The PDK used here is ASAP7 with modified .lib files: the timing, capacitance and power values were changed, while the .lef, .gds and wire RC files are unchanged. All results below are for the modified .lib, and differ from what the original PDK gives.

### config.mk
export PLATFORM = asap7
export DESIGN_NAME = router_fifo_ptr
export DESIGN_NICKNAME = d
export VERILOG_FILES = /design/src/rtl/router_fifo_ptr.sv
export SDC_FILE = /design/constraint.sdc
export NUM_CORES = 1
export LEC_CHECK = 0
export ABC_AREA = 1
export BC_NLDM_LIB_FILES = /design/modified/asap7sc7p5t_AO_RVT_FF_nldm_211120.lib /design/modified/asap7sc7p5t_INVBUF_RVT_FF_nldm_220122.lib /design/modified/asap7sc7p5t_OA_RVT_FF_nldm_211120.lib /design/modified/asap7sc7p5t_SIMPLE_RVT_FF_nldm_211120.lib /design/modified/asap7sc7p5t_SEQ_RVT_FF_nldm_220123.lib
export BUFFER_PORTS_ARGS = -buffer_cell BUFx3_ASAP7_75t_R
export CORE_ASPECT_RATIO = 1.4
export CORE_MARGIN = 1
export CORE_UTILIZATION = 31
export CORNER = BC
export CTS_CLUSTER_DIAMETER = 10
export DETAILED_ROUTE_END_ITERATION = 8
export PLACE_DENSITY = 0.48
export SLEW_MARGIN = 40
export SYNTH_ARGS = -nofsm -noshare
export SYNTH_HDL_FRONTEND = slang
export SYNTH_SLANG_ARGS = --single-unit
### constraint.sdc
# times in ps, capacitances in fF
create_clock -name clock -period 450 [get_ports clock]
set_input_delay 112.5 -clock clock [delete_from_list [all_inputs] [get_ports clock]]
set_output_delay 112.5 -clock clock [all_outputs]
set_load 0.5 [all_outputs]
### src/rtl/router_fifo_ptr.sv
// 16-entry input buffer for one router port: in-order byte storage with binary
// pointers exported to the downstream binary_to_gray stage.
module router_fifo_ptr #(
  parameter int WIDTH = 8,
  parameter int AW    = 4
) (
  input  logic             clock,
  input  logic             rst,
  input  logic             wr_en,
  input  logic [WIDTH-1:0] din,
  input  logic             rd_en,
  output logic [WIDTH-1:0] dout,
  output logic             full,
  output logic             empty,
  output logic [AW:0]      count,
  output logic [AW-1:0]    wr_ptr,
  output logic [AW-1:0]    rd_ptr,
  output logic             overflow,
  output logic             underflow
);

  localparam int DEPTH = 1 << AW;

  logic [WIDTH-1:0] mem_q [DEPTH];

  logic [AW:0]      wr5_q, wr5_d;
  logic [AW:0]      rd5_q, rd5_d;
  logic [WIDTH-1:0] dout_q, dout_d;
  logic             overflow_q, overflow_d;
  logic             underflow_q, underflow_d;
  logic             wr_acc, rd_acc;

  // Bit AW is the wrap bit: equal pointers mean empty, differing wrap bits
  // with equal addresses mean full.
  assign empty  = (wr5_q == rd5_q);
  assign full   = (wr5_q[AW] != rd5_q[AW]) && (wr5_q[AW-1:0] == rd5_q[AW-1:0]);
  assign count  = wr5_q - rd5_q;
  assign wr_ptr = wr5_q[AW-1:0];
  assign rd_ptr = rd5_q[AW-1:0];

  assign dout      = dout_q;
  assign overflow  = overflow_q;
  assign underflow = underflow_q;

  // Acceptance looks only at start-of-cycle flags, so a read never frees a
  // slot for a same-cycle write and a write never feeds a same-cycle read.
  assign wr_acc = wr_en & ~full;
  assign rd_acc = rd_en & ~empty;

  always_comb begin
    wr5_d       = wr5_q + {{AW{1'b0}}, wr_acc};
    rd5_d       = rd5_q + {{AW{1'b0}}, rd_acc};
    dout_d      = dout_q;
    if (rd_acc) begin
      dout_d = mem_q[rd5_q[AW-1:0]];
    end
    overflow_d  = wr_en & full;
    underflow_d = rd_en & empty;
  end

  always_ff @(posedge clock or posedge rst) begin
    if (rst) begin
      wr5_q       <= '0;
      rd5_q       <= '0;
      dout_q      <= '0;
      overflow_q  <= 1'b0;
      underflow_q <= 1'b0;
    end else begin
      wr5_q       <= wr5_d;
      rd5_q       <= rd5_d;
      dout_q      <= dout_d;
      overflow_q  <= overflow_d;
      underflow_q <= underflow_d;
    end
  end

  // Storage is deliberately left out of reset; the pointers alone define validity.
  always_ff @(posedge clock) begin
    if (wr_acc) begin
      mem_q[wr5_q[AW-1:0]] <= din;
    end
  end

endmodule
### asap7_excerpts/config.mk
# From asap7/config.mk (excerpt)
# A value set with ?= is a default, which the design's own settings replace.
export DONT_USE_CELLS          = *x1p*_ASAP7* *xp*_ASAP7*
export DONT_USE_CELLS          += SDF* ICG*
export IO_PLACER_H             ?= M4
export IO_PLACER_V             ?= M5
export PLACE_DENSITY ?= 0.60
export MIN_ROUTING_LAYER       ?= M2
export MIN_CLK_ROUTING_LAYER   ?= M4
export MAX_ROUTING_LAYER       ?= M7
### asap7_excerpts/tech.lef
# From asap7/lef/asap7_tech_1x_201209.lef (excerpt)
LAYER M2
  TYPE ROUTING ;
  DIRECTION HORIZONTAL ;
  WIDTH 0.018 ;
  PITCH 0.045 0.036 ;
END M2
LAYER M3
  TYPE ROUTING ;
  DIRECTION VERTICAL ;
  PITCH 0.036 ;
  WIDTH 0.018 ;
END M3
LAYER M4
  TYPE ROUTING ;
  DIRECTION HORIZONTAL ;
  PITCH 0.048 ;
  WIDTH 0.024 ;
END M4
LAYER M5
  TYPE ROUTING ;
  DIRECTION VERTICAL ;
  PITCH 0.048 ;
  WIDTH 0.024 ;
END M5
LAYER M6
  TYPE ROUTING ;
  DIRECTION HORIZONTAL ;
  PITCH 0.064 ;
  WIDTH 0.032 ;
END M6
LAYER M7
  TYPE ROUTING ;
  DIRECTION VERTICAL ;
  PITCH 0.064 ;
  WIDTH 0.032 ;
  TYPE ROUTING ;
  DIRECTION VERTICAL ;
END M7
# From asap7/lef/asap7sc7p5t_28_R_1x_220121a.lef (excerpt)
SITE asap7sc7p5t
  CLASS CORE ;
  SIZE 0.054 BY 0.270 ;
END asap7sc7p5t
### asap7_excerpts/setRC.tcl
# From asap7/setRC.tcl (excerpt)
# Resistance in kohm and capacitance in fF, per um of wire. Final timing uses extracted values instead.
set_layer_rc -layer M2 -resistance 4.62311E-02 -capacitance 1.84542E-01
set_layer_rc -layer M3 -resistance 3.63251E-02 -capacitance 1.53955E-01
set_layer_rc -layer M4 -resistance 2.03083E-02 -capacitance 1.89434E-01
set_layer_rc -layer M5 -resistance 1.93005E-02 -capacitance 1.71593E-01
set_layer_rc -layer M6 -resistance 1.18619E-02 -capacitance 1.76146E-01
set_layer_rc -layer M7 -resistance 1.25311E-02 -capacitance 1.47030E-01
set_wire_rc -signal -resistance 3.23151E-02 -capacitance 1.73323E-01
set_wire_rc -clock -resistance 5.13971E-02 -capacitance 1.44549E-01
### asap7_excerpts/modified/cells.lib
/* modified .lib: these are not the original PDK's values */
/* An excerpt, not the whole library; the values are the modified ones that the flow read. Cells:
   for some kinds of gate, the type with the most instances after synthesis of the first run. Some
   cells of the worst setup path after layout of the first run are included. Some of that path's
   arcs have their delay table, with only the index points near the path's slews and loads. Of an
   arc's conditions, only those that set its delay on the path are kept. Further tables are
   examples, with their first few index points only. Units and nominal conditions, the same in each
   file, are given once. Other cells, attributes and tables are omitted. */
/* /design/modified/asap7sc7p5t_AO_RVT_FF_nldm_211120.lib (modified) */
library (asap7sc7p5t_AO_RVT_FF_nldm_211120) {
  delay_model : table_lookup;
  capacitive_load_unit (1,ff);
  leakage_power_unit : "1pW";
  time_unit : "1ps";
  voltage_unit : "1V";
  nom_voltage : 0.77;
  lu_table_template (delay_template_7x7_x1) {
    variable_1 : input_net_transition;
    variable_2 : total_output_net_capacitance;
  }
  cell (AO21x1_ASAP7_75t_R) {
    area : 0.08748;
    leakage_power () {
      value : 88.5763;
    }
    pin (Y) {
      direction : output;
      function : "(A1 * A2) + (B)";
      timing () {
        related_pin : "A1";
        timing_sense : positive_unate;
        timing_type : combinational;
        cell_rise (delay_template_7x7_x1) {
          index_1 ("5, 10, 20");
          index_2 ("0.72, 1.44, 2.88");
          values ( \
            "19.3196, 22.8837, 29.2675", \
            "20.6953, 24.2651, 30.6404", \
            "22.9729, 26.608, 33.0512" \
          );
        }
      }
    }
    pin (A1) {
      direction : input;
      capacitance : 0.427806;
    }
    pin (A2) {
      direction : input;
      capacitance : 0.437579;
    }
    pin (B) {
      direction : input;
      capacitance : 0.437779;
    }
  }
}
/* /design/modified/asap7sc7p5t_INVBUF_RVT_FF_nldm_220122.lib (modified) */
library (asap7sc7p5t_INVBUF_RVT_FF_nldm_211120) {
  lu_table_template (delay_template_7x7_x1) {
    variable_1 : input_net_transition;
    variable_2 : total_output_net_capacitance;
  }
  power_lut_template (power_template_7x7_x1) {
    variable_1 : input_transition_time;
    variable_2 : total_output_net_capacitance;
  }
  cell (BUFx2_ASAP7_75t_R) {
    area : 0.0729;
    leakage_power () {
      value : 62.6246;
    }
    pin (Y) {
      direction : output;
      function : "A";
    }
    pin (A) {
      direction : input;
      capacitance : 0.392389;
    }
  }
  cell (BUFx3_ASAP7_75t_R) {
    area : 0.08748;
    pin (Y) {
      direction : output;
      function : "A";
      timing () {
        related_pin : "A";
        timing_sense : positive_unate;
        timing_type : combinational;
        cell_rise (delay_template_7x7_x1) {
          index_1 ("20, 40, 80");
          index_2 ("1.44, 2.88");
          values ( \
            "25.1625, 27.8171", \
            "30.8412, 33.5943", \
            "38.1759, 41.1141" \
          );
        }
      }
    }
    pin (A) {
      direction : input;
      capacitance : 0.471589;
    }
  }
  cell (INVx1_ASAP7_75t_R) {
    area : 0.04374;
    leakage_power () {
      value : 39.7918;
    }
    pin (Y) {
      direction : output;
      function : "!A";
      timing () {
        related_pin : "A";
        timing_sense : negative_unate;
        timing_type : combinational;
        cell_rise (delay_template_7x7_x1) {
          index_1 ("20, 40, 80");
          index_2 ("0.72, 1.44, 2.88");
          values ( \
            "15.896, 21.1449, 29.416", \
            "21.1962, 28.1567, 39.2365", \
            "28.4893, 38.0461, 52.8156" \
          );
        }
        cell_fall (delay_template_7x7_x1) {
          index_1 ("40, 80");
          index_2 ("0.72, 1.44");
          values ( \
            "17.1124, 23.8206", \
            "21.2392, 30.2407" \
          );
        }
      }
      internal_power () {
        related_pin : "A";
        rise_power (power_template_7x7_x1) {
          index_1 ("5, 10");
          index_2 ("0.72, 1.44, 2.88");
          values ( \
            "0.128013, 0.131842, 0.134983", \
            "0.123255, 0.125559, 0.127891" \
          );
        }
      }
    }
    pin (A) {
      direction : input;
      capacitance : 0.50595;
    }
  }
}
/* /design/modified/asap7sc7p5t_OA_RVT_FF_nldm_211120.lib (modified) */
library (asap7sc7p5t_OA_RVT_FF_nldm_211120) {
  lu_table_template (delay_template_7x7_x1) {
    variable_1 : input_net_transition;
    variable_2 : total_output_net_capacitance;
  }
  power_lut_template (power_template_7x7_x1) {
    variable_1 : input_transition_time;
    variable_2 : total_output_net_capacitance;
  }
  cell (OAI21x1_ASAP7_75t_R) {
    area : 0.11664;
    leakage_power () {
      value : 107.142;
    }
    pin (Y) {
      direction : output;
      function : "(!A1 * !A2) + (!B)";
      timing () {
        related_pin : "A1";
        timing_sense : negative_unate;
        timing_type : combinational;
        cell_rise (delay_template_7x7_x1) {
          index_1 ("5, 10, 20");
          index_2 ("0.72, 1.44");
          values ( \
            "8.84396, 11.0664", \
            "10.5902, 12.7779", \
            "13.5046, 16.2104" \
          );
        }
      }
      internal_power () {
        related_pin : "B";
        when : "(!A1 * A2)";
        rise_power (power_template_7x7_x1) {
          index_1 ("5, 10, 20");
          index_2 ("0.72, 1.44, 2.88");
          values ( \
            "0.309348, 0.31533, 0.323649", \
            "0.302182, 0.305791, 0.313418", \
            "0.302268, 0.305007, 0.307861" \
          );
        }
      }
    }
    pin (A1) {
      direction : input;
      capacitance : 0.855055;
    }
    pin (A2) {
      direction : input;
      capacitance : 0.744455;
    }
    pin (B) {
      direction : input;
      capacitance : 0.951434;
    }
  }
}
/* /design/modified/asap7sc7p5t_SIMPLE_RVT_FF_nldm_211120.lib (modified) */
library (asap7sc7p5t_SIMPLE_RVT_FF_nldm_250407) {
  lu_table_template (delay_template_7x7) {
    variable_1 : input_net_transition;
    variable_2 : total_output_net_capacitance;
  }
  cell (AND2x2_ASAP7_75t_R) {
    area : 0.08748;
    cell_leakage_power : 103.27;
    leakage_power () {
      value : 103.27;
    }
    pin (Y) {
      direction : output;
      function : "(A * B)";
      timing () {
        related_pin : "A";
        timing_sense : positive_unate;
        timing_type : combinational;
        cell_rise (delay_template_7x7) {
          index_1 ("5, 10, 20");
          index_2 ("1.44, 2.88, 5.76");
          values ( \
            "28.7332, 33.6532, 42.1402", \
            "30.6511, 35.5664, 44.0422", \
            "34.0738, 39.0152, 47.5161" \
          );
        }
      }
    }
    pin (A) {
      direction : input;
      capacitance : 0.463732;
    }
    pin (B) {
      direction : input;
      capacitance : 0.473149;
    }
  }
  cell (FAx1_ASAP7_75t_R) {
    area : 0.20412;
    cell_leakage_power : 111.981;
    leakage_power () {
      value : 111.981;
    }
    pin (CON) {
      direction : output;
      function : "(!A * !B) + (!A * !CI) + (!B * !CI)";
      timing () {
        related_pin : "A";
        timing_sense : negative_unate;
        timing_type : combinational;
        when : "(B * !CI)";
        cell_rise (delay_template_7x7) {
          index_1 ("20, 40");
          index_2 ("0.72, 1.44, 2.88");
          values ( \
            "29.3196, 35.5391, 47.8683", \
            "35.4876, 42.629, 55.7133" \
          );
        }
      }
    }
    pin (SN) {
      direction : output;
      function : "(A * B * !CI) + (A * !B * CI) + (!A * B * CI) + (!A * !B * !CI)";
    }
    pin (A) {
      direction : input;
      capacitance : 1.55289;
    }
    pin (B) {
      direction : input;
      capacitance : 1.7039;
    }
    pin (CI) {
      direction : input;
      capacitance : 1.25498;
    }
  }
  cell (NAND2x1_ASAP7_75t_R) {
    area : 0.08748;
    cell_leakage_power : 78.1344;
    leakage_power () {
      value : 78.1344;
    }
    pin (Y) {
      direction : output;
      function : "(!A) + (!B)";
      timing () {
        related_pin : "A";
        timing_sense : negative_unate;
        timing_type : combinational;
        cell_rise (delay_template_7x7) {
          index_1 ("5, 10");
          index_2 ("0.72, 1.44, 2.88");
          values ( \
            "13.416, 16.88, 23.6133", \
            "16.2516, 19.7362, 26.5154" \
          );
        }
      }
    }
    pin (A) {
      direction : input;
      capacitance : 0.863184;
    }
    pin (B) {
      direction : input;
      capacitance : 0.86444;
    }
  }
  cell (NOR2x1_ASAP7_75t_R) {
    area : 0.08748;
    cell_leakage_power : 55.9649;
    leakage_power () {
      value : 55.9649;
    }
    pin (Y) {
      direction : output;
      function : "(!A * !B)";
      timing () {
        related_pin : "A";
        timing_sense : negative_unate;
        timing_type : combinational;
        cell_rise (delay_template_7x7) {
          index_1 ("5, 10, 20");
          index_2 ("0.72, 1.44");
          values ( \
            "12.0128, 15.3573", \
            "14.1705, 17.6218", \
            "16.9504, 21.0653" \
          );
        }
      }
    }
    pin (A) {
      direction : input;
      capacitance : 0.936918;
    }
    pin (B) {
      direction : input;
      capacitance : 0.949603;
    }
  }
  cell (OR4x1_ASAP7_75t_R) {
    area : 0.10206;
    cell_leakage_power : 40.9741;
    leakage_power () {
      value : 40.9741;
    }
    pin (Y) {
      direction : output;
      function : "(A) + (B) + (C) + (D)";
      timing () {
        related_pin : "A";
        timing_sense : positive_unate;
        timing_type : combinational;
        cell_rise (delay_template_7x7) {
          index_1 ("5, 10");
          index_2 ("0.72, 1.44, 2.88");
          values ( \
            "12.6871, 15.3066, 20.2193", \
            "14.4998, 17.1225, 22.0496" \
          );
        }
      }
    }
    pin (A) {
      direction : input;
      capacitance : 0.637222;
    }
    pin (B) {
      direction : input;
      capacitance : 0.595236;
    }
    pin (C) {
      direction : input;
      capacitance : 0.593964;
    }
    pin (D) {
      direction : input;
      capacitance : 0.61153;
    }
  }
  cell (TIEHIx1_ASAP7_75t_R) {
    area : 0.04374;
    cell_leakage_power : 1.1243;
    leakage_power () {
      value : 1.1243;
    }
    pin (H) {
      direction : output;
      function : "1";
    }
  }
  cell (XOR2x2_ASAP7_75t_R) {
    area : 0.16038;
    cell_leakage_power : 126.176;
    leakage_power () {
      value : 126.176;
    }
    pin (Y) {
      direction : output;
      function : "(A * !B) + (!A * B)";
      timing () {
        related_pin : "A";
        timing_sense : non_unate;
        timing_type : combinational;
        cell_rise (delay_template_7x7) {
          index_1 ("5, 10, 20");
          index_2 ("1.44, 2.88, 5.76");
          values ( \
            "30.2775, 33.666, 39.4344", \
            "32.2007, 35.5947, 41.3619", \
            "35.5456, 38.9424, 44.7132" \
          );
        }
      }
    }
    pin (A) {
      direction : input;
      capacitance : 0.746869;
    }
    pin (B) {
      direction : input;
      capacitance : 0.811305;
    }
  }
}
/* /design/modified/asap7sc7p5t_SEQ_RVT_FF_nldm_220123.lib (modified) */
library (asap7sc7p5t_SEQ_RVT_FF_nldm_220123) {
  lu_table_template (delay_template_7x7) {
    variable_1 : input_net_transition;
    variable_2 : total_output_net_capacitance;
  }
  power_lut_template (passive_power_template_7x1) {
    variable_1 : input_transition_time;
  }
  cell (DFFASRHQNx1_ASAP7_75t_R) {
    area : 0.37908;
    pin (QN) {
      direction : output;
      function : "IQN";
      timing () {
        related_pin : "CLK";
        timing_sense : non_unate;
        timing_type : rising_edge;
        cell_rise (delay_template_7x7) {
          index_1 ("10, 20");
          index_2 ("5.76, 11.52");
          values ( \
            "70.1615, 90.2915", \
            "73.4685, 93.591" \
          );
        }
      }
    }
    pin (CLK) {
      direction : input;
      capacitance : 0.352206;
    }
    pin (D) {
      direction : input;
      capacitance : 0.4364;
    }
    pin (RESETN) {
      direction : input;
      capacitance : 0.562036;
    }
    pin (SETN) {
      direction : input;
      capacitance : 0.815122;
    }
    ff (IQN,IQNN) {
      clear : "!SETN";
      clocked_on : "CLK";
      next_state : "!D";
      preset : "!RESETN";
    }
  }
  cell (DFFHQNx1_ASAP7_75t_R) {
    area : 0.2916;
    leakage_power () {
      value : 156.726;
    }
    pin (QN) {
      direction : output;
      function : "IQN";
    }
    pin (CLK) {
      direction : input;
      capacitance : 0.365407;
      internal_power () {
        when : "(!D * !QN)";
        fall_power (passive_power_template_7x1) {
          index_1 ("5, 10");
          values ( \
            "0.445262, 0.441668" \
          );
        }
      }
    }
    pin (D) {
      direction : input;
      capacitance : 0.434945;
    }
    ff (IQN,IQNN) {
      clocked_on : "CLK";
      next_state : "!D";
    }
  }
}
Results with the modified .lib:
# Yosys cells after proc, flatten, opt, wreduce, memory -nomap -nowiden
# Memories as Yosys holds them, arrays and structs flattened. A register that Yosys moved wholly into a read port is not among the register bits.
# Cells that the tools add are included.
[totals] reg_bits=12 ramBits=128 input_bits=12 memories=1
[op_classes] add_sub_neg=3 eq_ne=3 n_mux=2 n_bitwise=6 n_reduce_logical=1
[memory_table] memory="mem_q" depth=16 width=8 read_ports=1 rd_clocked_by_memory_dff=1 wr=1 line_no="24" text="logic [WIDTH-1:0] mem_q [DEPTH];"
[ops] operator="$add A5 B1 Y5" count=2
[ops] operator="$eq A5 B5 Y1" count=1
[ops] operator="$sub A5 B5 Y5" count=1
[ops] operator="$and A1 B1 Y1" count=4
[ops] operator="$eq A4 B4 Y1" count=1
[ops] operator="$mux W1" count=2
[ops] operator="$not A1 Y1" count=2
[ops] operator="$logic_and A1 B1 Y1" count=1
[ops] operator="$ne A1 B1 Y1" count=1

# Logic depth before layout (Yosys ltp)
# Gate-level depths: netlist of the first run.
[logic_depth] word_depth=6 mapped_depth=11 ltp_nobuf=9

# Least setup slack after synthesis of the first run
# OpenSTA, ideal clock, no wires.
[synth_timing] path_kind="flip-flop to output port" start="register rd5_q[0]" end="output count[2]" arrival_ps=296.4 path_slack_ps=41.1 path_stages_with_launch=8 n_path_buf=3 cell_sequence="DFFASRHQNx1 BUFx3 BUFx2 BUFx2 NOR2x1 FAx1 FAx1 INVx1"
[synth_via] elab_chain_len=1
[synth_lines] element="start: declaration" line_no="27" text="logic [AW:0] rd5_q, rd5_d;"
[synth_lines] element="start signal: assignment" line_no="70" text="rd5_q <= rd5_d;"
[synth_lines] element="$sub A5 B5 Y5" line_no="37" text="assign count = wr5_q - rd5_q;"
[synth_lines] element="end: declaration" line_no="15" text="output logic [AW:0] count,"
# No other way between the ends.

# Worst setup path in the final report of the first run
[layout_timing] start="register wr5_q[2]" end="output count[2]"
[layout_via] elab_chain_len=1
[layout_lines] element="start: declaration" line_no="26" text="logic [AW:0] wr5_q, wr5_d;"
[layout_lines] element="start signal: assignment" line_no="69" text="wr5_q <= wr5_d;"
[layout_lines] element="$sub A5 B5 Y5" line_no="37"
# No other way between the ends.

# Cells and area after synthesis of the first run, for the excerpt's cell types
[synth_cell_usage] cell_type="OAI21x1" count=290 total_area_um2=33.826
[synth_cell_usage] cell_type="INVx1" count=168 total_area_um2=7.348
[synth_cell_usage] cell_type="DFFHQNx1" count=128 total_area_um2=37.325
[synth_cell_usage] cell_type="AO21x1" count=63 total_area_um2=5.511
[synth_cell_usage] cell_type="BUFx2" count=59 total_area_um2=4.301
[synth_cell_usage] cell_type="NOR2x1" count=45 total_area_um2=3.937
[synth_cell_usage] cell_type="BUFx3" count=24 total_area_um2=2.100
[synth_cell_usage] cell_type="NAND2x1" count=23 total_area_um2=2.012
[synth_cell_usage] cell_type="DFFASRHQNx1" count=20 total_area_um2=7.582
[synth_cell_usage] cell_type="OR4x1" count=17 total_area_um2=1.735
[synth_cell_usage] cell_type="XOR2x2" count=10 total_area_um2=1.604
[synth_cell_usage] cell_type="FAx1" count=2 total_area_um2=0.408
[synth_cell_usage] cell_type="AND2x2" count=2 total_area_um2=0.175
[synth_cell_usage] cell_type="TIEHIx1" count=1 total_area_um2=0.044
[synth_cell_usage] cell_type="types not in the excerpt (15)" count=80 total_area_um2=9.812
[synth_cell_usage] cell_type="total" count=932 total_area_um2=117.719

# Worst setup path after layout of the first run, arc by arc
# Loads are pin plus wire capacitance. Wire resistance can move a delay away from a plain table lookup.
[layout_path_start] path_kind="flip-flop to output port" launch_clock_arrival_ps=84.7
[layout_path_arcs] cell_type="DFFASRHQNx1" arc="CLK->QN" edges="rise->rise" wire_delay_in_ps=0.0 input_transition_ps=14.6 fanout=7 output_load_fF=7.87 cell_delay_ps=78.6 out_arrival_ps=163.3
[layout_path_arcs] cell_type="INVx1" arc="A->Y" edges="rise->fall" wire_delay_in_ps=0.7 input_transition_ps=70.5 fanout=2 output_load_fF=1.05 cell_delay_ps=24.1 out_arrival_ps=188.1
[layout_path_arcs] cell_type="BUFx3" arc="A->Y" edges="fall->fall" wire_delay_in_ps=0.1 input_transition_ps=32.6 fanout=4 output_load_fF=6.12 cell_delay_ps=38.8 out_arrival_ps=227.0
[layout_path_arcs] cell_type="FAx1" arc="A->CON" edges="fall->rise" wire_delay_in_ps=0.3 input_transition_ps=22.9 fanout=1 output_load_fF=0.84 cell_delay_ps=31.3 out_arrival_ps=258.6
[layout_path_arcs] cell_type="FAx1" arc="CON->SN" edges="rise->fall" wire_delay_in_ps=0.0 input_transition_ps=57.9 fanout=1 output_load_fF=0.61 cell_delay_ps=24.0 out_arrival_ps=282.6
[layout_path_arcs] cell_type="INVx1" arc="A->Y" edges="fall->rise" wire_delay_in_ps=0.1 input_transition_ps=44.8 fanout=1 output_load_fF=0.51 cell_delay_ps=20.0 out_arrival_ps=302.6
[layout_path_arcs] cell_type="BUFx3" arc="A->Y" edges="rise->rise" wire_delay_in_ps=0.0 input_transition_ps=23.3 fanout=1 output_load_fF=0.68 cell_delay_ps=24.7 out_arrival_ps=327.3
[layout_path_end] arrival_ps=327.4 required_ps=337.5 path_slack_ps=10.1

Results with the modified .lib:
==> key figures, run 1 <==
Setup path
  – FF-to-FF End: mem_q[11][3]
  – Worst R2R Start: rd5_q[0]
  – Crit path kind: reg2out
  – Slowest CP cell: DFFASRHQNx1
  – Worst Reg-to-Reg Cells: 10
  – Worst Setup SP: wr5_q[2]
  – Nature of the critical path endpoint: primary output
  – CP Cell Sequence: INVx1 > BUFx3 > FAx1 > INVx1 > BUFx3
  – Largest fanout on the critical path: 7
  – WP data arrival: 327 ps
  – Required @ worst endpoint: 338 ps
  – R2r setup slk: 59 ps
  – Critical path's largest stage delay: 79 ps
  – Nature of the critical path startpoint: flop

GRT
  – Gr ovfl total: 0
  – Largest net degree at the start of global routing: 36
  – Vias in the first global route: 6956
  – GRT Resource Usage Total: 7.53%
  – Global-route wire length before repair: 4.17 mm

Yosys
  – Seq cells post-synth: 148
  – Synth top area share: 31.7%
  – Area of the mapped netlist: 118 um^2
  – FFs w/ async S/R, synth: 13.5%
  – Dominant synthesized flop cell: DFFHQNx1
  – Largest area contributor in the netlist: DFFHQNx1
  – Register area share after synthesis: 38.1%
  – Top post-synthesis cells by count: OAI21x1, INVx1, DFFHQNx1
  – Cell with the most instances after synthesis: OAI21x1
  – Syn_area_per_cell: 0.126 um^2
  – Synth Warn #: 1
  – Top cells by area, synth: DFFHQNx1, OAI21x1, DFFASRHQNx1, INVx1, AO21x1
  – Mapped Cells: a little over 900
  – Yosys cell types: 29

Route
  – Avg Vias per Cell: 6.85
  – Final wirelength: 2.81 mm
  – Via Count: 7763
  – Antenna Nets Post-Route: 0
  – Pre-antenna DRT Iters: 3
  – Drt wl/cell: 2.48 um
  – DRC Markers: 0
  – Initial DRC count: 93

Floorplanning
  – Die footprint: 463 um^2
  – Core footprint: between 300 and 400 um^2
  – Io pins: 37
  – Initial Util: 31.2%
  – Die W: 18.5 um
  – Row cnt: 85
  – Die Height: 25.1 um

Outcome
  – Status: completed

Clock network
  – CTS H-tree depth: 4
  – CTS Buf Count: 17
  – CTS Hold Bufs: 0
  – Clock-pin slew on the worst setup and hold paths: 15 ps
  – Clk buf depth: 2
  – TritonCTS clock tree: built
  – Clk root buf: BUFx8
  – CTS sink cnt: between 100 and 150
  – Clock latency at the later pin of the worst-skew pair: 89 ps

Power
  – Pwr/cell area: around 19000 nW/um^2
  – Worst VDD drop: 5.81 mV
  – Pleak: 69.6 nW

Timing
  – Achievable Freq: between 2000 and 2500 MHz
  – Min Hold Slack: 40.3 ps
  – Worst-Margin Slew: 147 ps
  – Fin crit share: 97.8%
  – Clock Skews: roughly 9.2 ps
  – Hold violation count in the final report: 0
  – Post-route minimum period: around 440 ps
  – Worst setup margin: about 10 ps
  – Slew HR: 53.9%
  – RSZ-0062 raised after global routing: yes
  – Final setup violation count: 0
  – TNS Setup: 0 ps
  – Pins Over Slew Limit: 0

Run
  – Max cap viols: 0

Place
  – DP HPWL: 1.90 mm
  – Placed cells: 1097
  – I/O Buffers: 36
  – Worst slack, placed: 67.9 ps
  – Final GP Congestion: 0.559

Layout
  – Register Area: 44.9 um^2
  – Nets: just under 1000
  – Fin util: 34.7%
  – Filler cell count: 1827
  – Share of cells above drive strength 1: 18.4%
  – Area of the multi-input gates: 58.3 um^2
  – Cell Count, Final, Fillers Out: 1133
  – ANT cells: 0
  – Area Overhead vs Synth: 11.0%

Min path
  – Hold Crit Class: in2async
per-layer routing:
layer	track usage (%)	routed length, um	vias to the layer above
M7	0	0	-
M6	0	0	0
M5	1.72	50	0
M4	1.57	111	46
M3	16.5	1510	219
M2	16.5	1130	4460
M1	-	-	3038
worst max-delay path, delay by kind of cell, from the launching register on:
kind / cells / cell delay (ps)
fa+ha+maj: 1 / 55
buf+inv: 4 / 108
flops: 1 / 79
power by group:
part | switching [W] | leakage (nW) | internal [W]
clock network | 0.000183 | 5.58 | 0.000298
registers | 0.0000878 | 23.5 | 0.000541
logic | 0.000822 | 40.5 | 0.000558
stage by stage:
step	total power, W	instance area (um^2)
after floorplan	0.00178	119
after global placement	0.00202	122
after detailed placement	0.00203	123
after CTS	0.00252	131
after global routing	0.00262	131
final	0.00249	131
logic make-up (layout without fill, tap and decap cells):
group	Yosys count	count (layout)	share of synthesized area [%]
AOI/OAI and AO/OA	415	415	39.7
xor gates and xnor gates	13	13	1.77
adders and majority gates	2	2	0.347
buffers and inverters	259	271	12.5
DFF	148	148	38.1
other	1	20	0.0372
and+or+nand+nor	94	94	7.46
repair_timing:
action / 4_1_cts / 5_1_grt
setup buffers: 4 / 0
gates cloned: 0 / 0
endpoints found under the setup margin: 3 / 2
gates resized for setup: 4 / 1
pin swaps: 2 / 2
final cells by class:
class | count | area share (%)
multi-input cells | 524 | 44.6
flip-flops and latches | 148 | 34.4
tie cells | 20 | 0.669
clock inverters | 10 | 0.580
repair buffers | 71 | 5.00
inverters | 168 | 5.76
well taps | 170 | 3.79
clock buffers | 22 | 5.21
worst max path at each step:
stage / to
2_1_floorplan: count[2]
3_3_place_gp: count[2]
3_5_place_dp: count[2]
4_1_cts: rd_ptr[2]
5_1_grt: count[2]
6_report: count[2]
cells in the final DEF, fill, tap and decap left out, types with 3 or more instances in the layout:
master / instances
AO21x1: 63
AO22x1: 8
BUFx16f: 16
BUFx24: 3
BUFx3: 65
BUFx6f: 5
DFFASRHQNx1: 20
DFFHQNx1: 128
INVx1: 156
INVx2: 17
INVx5: 3
NAND2x1: 18
NAND2x2: 7
NOR2x1: 45
OA211x2: 3
OA21x2: 33
OAI21x1: 290
OAI22x1: 16
OR4x1: 17
TIEHIx1: 20
XNOR2x2: 3
XOR2x2: 10
registers in the layout, indices dropped and copies added, names as in the netlist:
| signal | count |
|---|---|
| dout | 8 |
| wr5_q | 5 |
| rd5_q | 5 |
| mem_q | 128 |
| underflow | 1 |
| overflow | 1 |
No activity file was read; power rests on OpenSTA's default activity.
==> run 2: changes to the inputs <==
Settings changed: ABC_AREA 1 to unset.
Results with the modified .lib:
==> run 2 against run 1 <==
Effect of this change: the flow now finishes with violations (setup timing); clock power down 7.1%; area after synthesis down 11%; via count down 14%; critical path type unchanged; cell area down 11%.
==> key figures, run 2 <==
Clock network
  – CTS Buf Count: 17 (unchanged)
  – Clk root buf: BUFx8
  – Clk buf depth: 2 (unchanged)
  – CTS Hold Bufs: 0 (unchanged)
  – CTS H-tree depth: 4 (unchanged)
  – Clock-pin slew on the worst setup and hold paths: 14 ps (about the same)
  – Clock latency at the later pin of the worst-skew pair: 85 ps (-4 ps)
  – TritonCTS clock tree: built
  – CTS sink cnt: 148 (unchanged)

Min path
  – Hold Crit Class: in2async

Timing
  – Achievable Freq: 2160 MHz (-4.9%)
  – RSZ-0062 raised after global routing: yes
  – Final setup violation count: 1 (+1)
  – Hold violation count in the final report: 0 (unchanged)
  – Post-route minimum period: 462 ps (+22.4 ps)
  – Fin crit share: 103% (+5.0 points)
  – Pins Over Slew Limit: 0 (unchanged)
  – Min Hold Slack: 52.7 ps (+12.4 ps)
  – Clock Skews: 4.79 ps (-4.40 ps)
  – Worst-Margin Slew: 120 ps (-27.4 ps)
  – Worst setup margin: -12.3 ps (-22.4 ps)
  – Slew HR: 62.5% (+8.6 points)

Layout
  – Largest register FFs: 128 (unchanged)
  – ANT cells: 0 (unchanged)
  – Filler cell count: 1615 (-12%)
  – Area Overhead vs Synth: 11.1% (about the same)
  – Final instance area: 117 um^2 (-11%)
  – Nets: 843 (-13%)
  – Share of cells above drive strength 1: 28.4% (+10 points)
  – Highest-count cells in the layout ignoring fill and taps: AO21x1, NOR2x1, DFFHQNx1

GRT
  – GRT Resource Usage Total: 6.79% (-0.74 points)
  – Gr ovfl total: 0 (unchanged)
  – Vias in the first global route: 5928 (-15%)
  – Largest net degree at the start of global routing: 43 (+19%)
  – Global-route wire length before repair: 3.41 mm (-18%)

Floorplanning
  – Row cnt: 80 (-5.9%)
  – Die Height: 23.8 um (-5.1%)
  – Io pins: 37 (unchanged)
  – Core footprint: 335 um^2 (-11%)
  – Die W: 17.6 um (-4.9%)
  – Initial Util: 31.4% (+0.15 points)
  – Die footprint: 418 um^2 (-9.7%)

Route
  – Antenna Nets Post-Route: 0 (unchanged)
  – Initial DRC count: 182 (+96%)
  – Drt wl/cell: 2.28 um (-8.2%)
  – Via Count: 6655 (-14%)
  – DRC Markers: 0 (unchanged)
  – Pre-antenna DRT Iters: 3 (unchanged)
  – Final wirelength: 2.28 mm (-19%)
  – M2 WL: 928 um (-18%)
  – M4 routed WL: 97 um (-13%)
  – Avg Vias per Cell: 6.64 (-3.1%)
  – M3 WL: 1.21 mm (-20%)

Setup path
  – Crit path kind: reg2out
  – Crit-path most repeated cell: MAJx2
  – Required @ worst endpoint: 338 ps (about the same)
  – Largest fanout on the critical path: 2 (-5)
  – Nature of the critical path startpoint: flop
  – WP data arrival: 350 ps (+22 ps)
  – Slowest CP cell: DFFASRHQNx1
  – Nature of the critical path endpoint: primary output
  – Critical path's largest stage delay: 53 ps (-26 ps)
  – CP Cell Sequence: INVx2 > AND2x4 > FAx1 > MAJx2 > MAJx2 > XNOR2x2 > BUFx3

Power
  – Total Power: 0.00249 W (about the same)
  – Pwr/cell area: 21300 nW/um^2 (+12%)
  – Worst VDD drop: 8.37 mV (+44%)
  – Pleak: 69.2 nW (-0.57%)

Place
  – Final GP Congestion: 0.605 (+8.4%)
  – Worst slack, placed: 63.5 ps (-4.35 ps)
  – Placed cell area: 109 um^2 (-11%)
  – I/O Buffers: 36 (unchanged)
  – DP HPWL: 1.52 mm (-20%)

Yosys
  – Largest area contributor in the netlist: DFFHQNx1
  – Synth top area share: 35.5% (+3.8 points)
  – Synth Warn #: 1 (unchanged)
  – Top post-synthesis cells by count: AO21x1, NOR2x1, DFFHQNx1
  – Syn_area_per_cell: 0.131 um^2 (+3.8%)
  – Yosys cell types: 29 (unchanged)
  – Mapped Cells: 802 (-14%)
  – Area of the mapped netlist: 105 um^2 (-11%)
  – Top cells by area, synth: DFFHQNx1, AO21x1, NOR2x1, DFFASRHQNx1, OA211x2
  – FFs w/ async S/R, synth: 13.5% (unchanged)
  – Dominant synthesized flop cell: DFFHQNx1
  – Register area share after synthesis: 42.7% (+4.6 points)
  – Seq cells post-synth: 148 (unchanged)

Run
  – Max cap viols: 0 (unchanged)

Outcome
  – Status: finished with violations
  – Failing checks: setup timing
## run 2: timing repair
action                                  4_1_cts  5_1_grt
gates resized for setup                       4        0
pin swaps                                     4        5
setup buffers                                 7        0
endpoints found under the setup margin        4        4
## run 2: cell families (layout without fill, tap and decap cells)
group	Yosys count	after routing	synth area share [%]
xor gates and xnor gates	17	17	2.61
other	1	20	0.0416
DFF	148	148	42.7
AOI/OAI and AO/OA	225	225	21.2
buffers and inverters	145	166	9.25
adders and majority gates	4	4	0.638
and+or+nand+nor	262	262	23.6
## run 2: final timing paths
check	from	endpoint	slack [ps]	depth (start not counted)
max	rd5_q[0]	count[4]	-12	7
min	rst	rd5_q[0]	53	2
max reg2reg	rd5_q[2]	dout[2]	71	6
min reg2reg	rd5_q[4]	rd5_q[4]	70	1
max in group asynchronous	rst	wr5_q[4]	373	2
min in group clock	rd5_q[4]	rd5_q[4]	70	1
## run 2: where the power goes
group          total, W  switching (W)  leakage [nW]  internal (W)
registers      0.000760       0.000165          22.8      0.000596
logic           0.00128       0.000543          41.3      0.000738
clock network  0.000447       0.000169          5.06      0.000277
## run 2: per-layer routing
| metal | vias to the layer above | GRT usage [%] | part of all wire [%] |
|---|---|---|---|
| M1 | 2677 | - | - |
| M2 | 3758 | 14.8 | 41 |
| M3 | 185 | 14.6 | 53 |
| M4 | 35 | 1.54 | 4.3 |
| M5 | 0 | 2.04 | 2.0 |
| M6 | 0 | 0 | 0 |
| M7 | - | 0 | 0 |
## run 2: critical path: cells and delay by family (launching register included)
kind / cells / cell delay (ps)
buffers and inverters: 2 / 34
adder cells (fa/ha/maj): 3 / 111
flip-flops: 1 / 53
XOR/XNOR: 1 / 32
AND/OR/NAND/NOR: 1 / 35
## run 2: area by class of cell
class / instances / area, um^2 / share of cell area [%]
Clock inverter: 8 / 0.525 / 0.449
Sequential cell: 148 / 44.9 / 38.5
Tie cell: 20 / 0.875 / 0.749
Timing Repair Buffer: 64 / 5.66 / 4.84
Clock buffer: 24 / 6.53 / 5.59
Inverter: 70 / 3.12 / 2.67
Multi-Input combinational cell: 508 / 50.5 / 43.2
Tap cell: 160 / 4.67 / 3.99
## run 2: per-stage QoR
stage               cells  TNS, ps  utilization, %
detailed placement    963        0            32.5
finish               1002    -12.3            34.9
global route         1002    -40.7            34.9
CTS                  1002    -27.1            34.9
floorplan             821        0               -
global placement      963        0            32.5
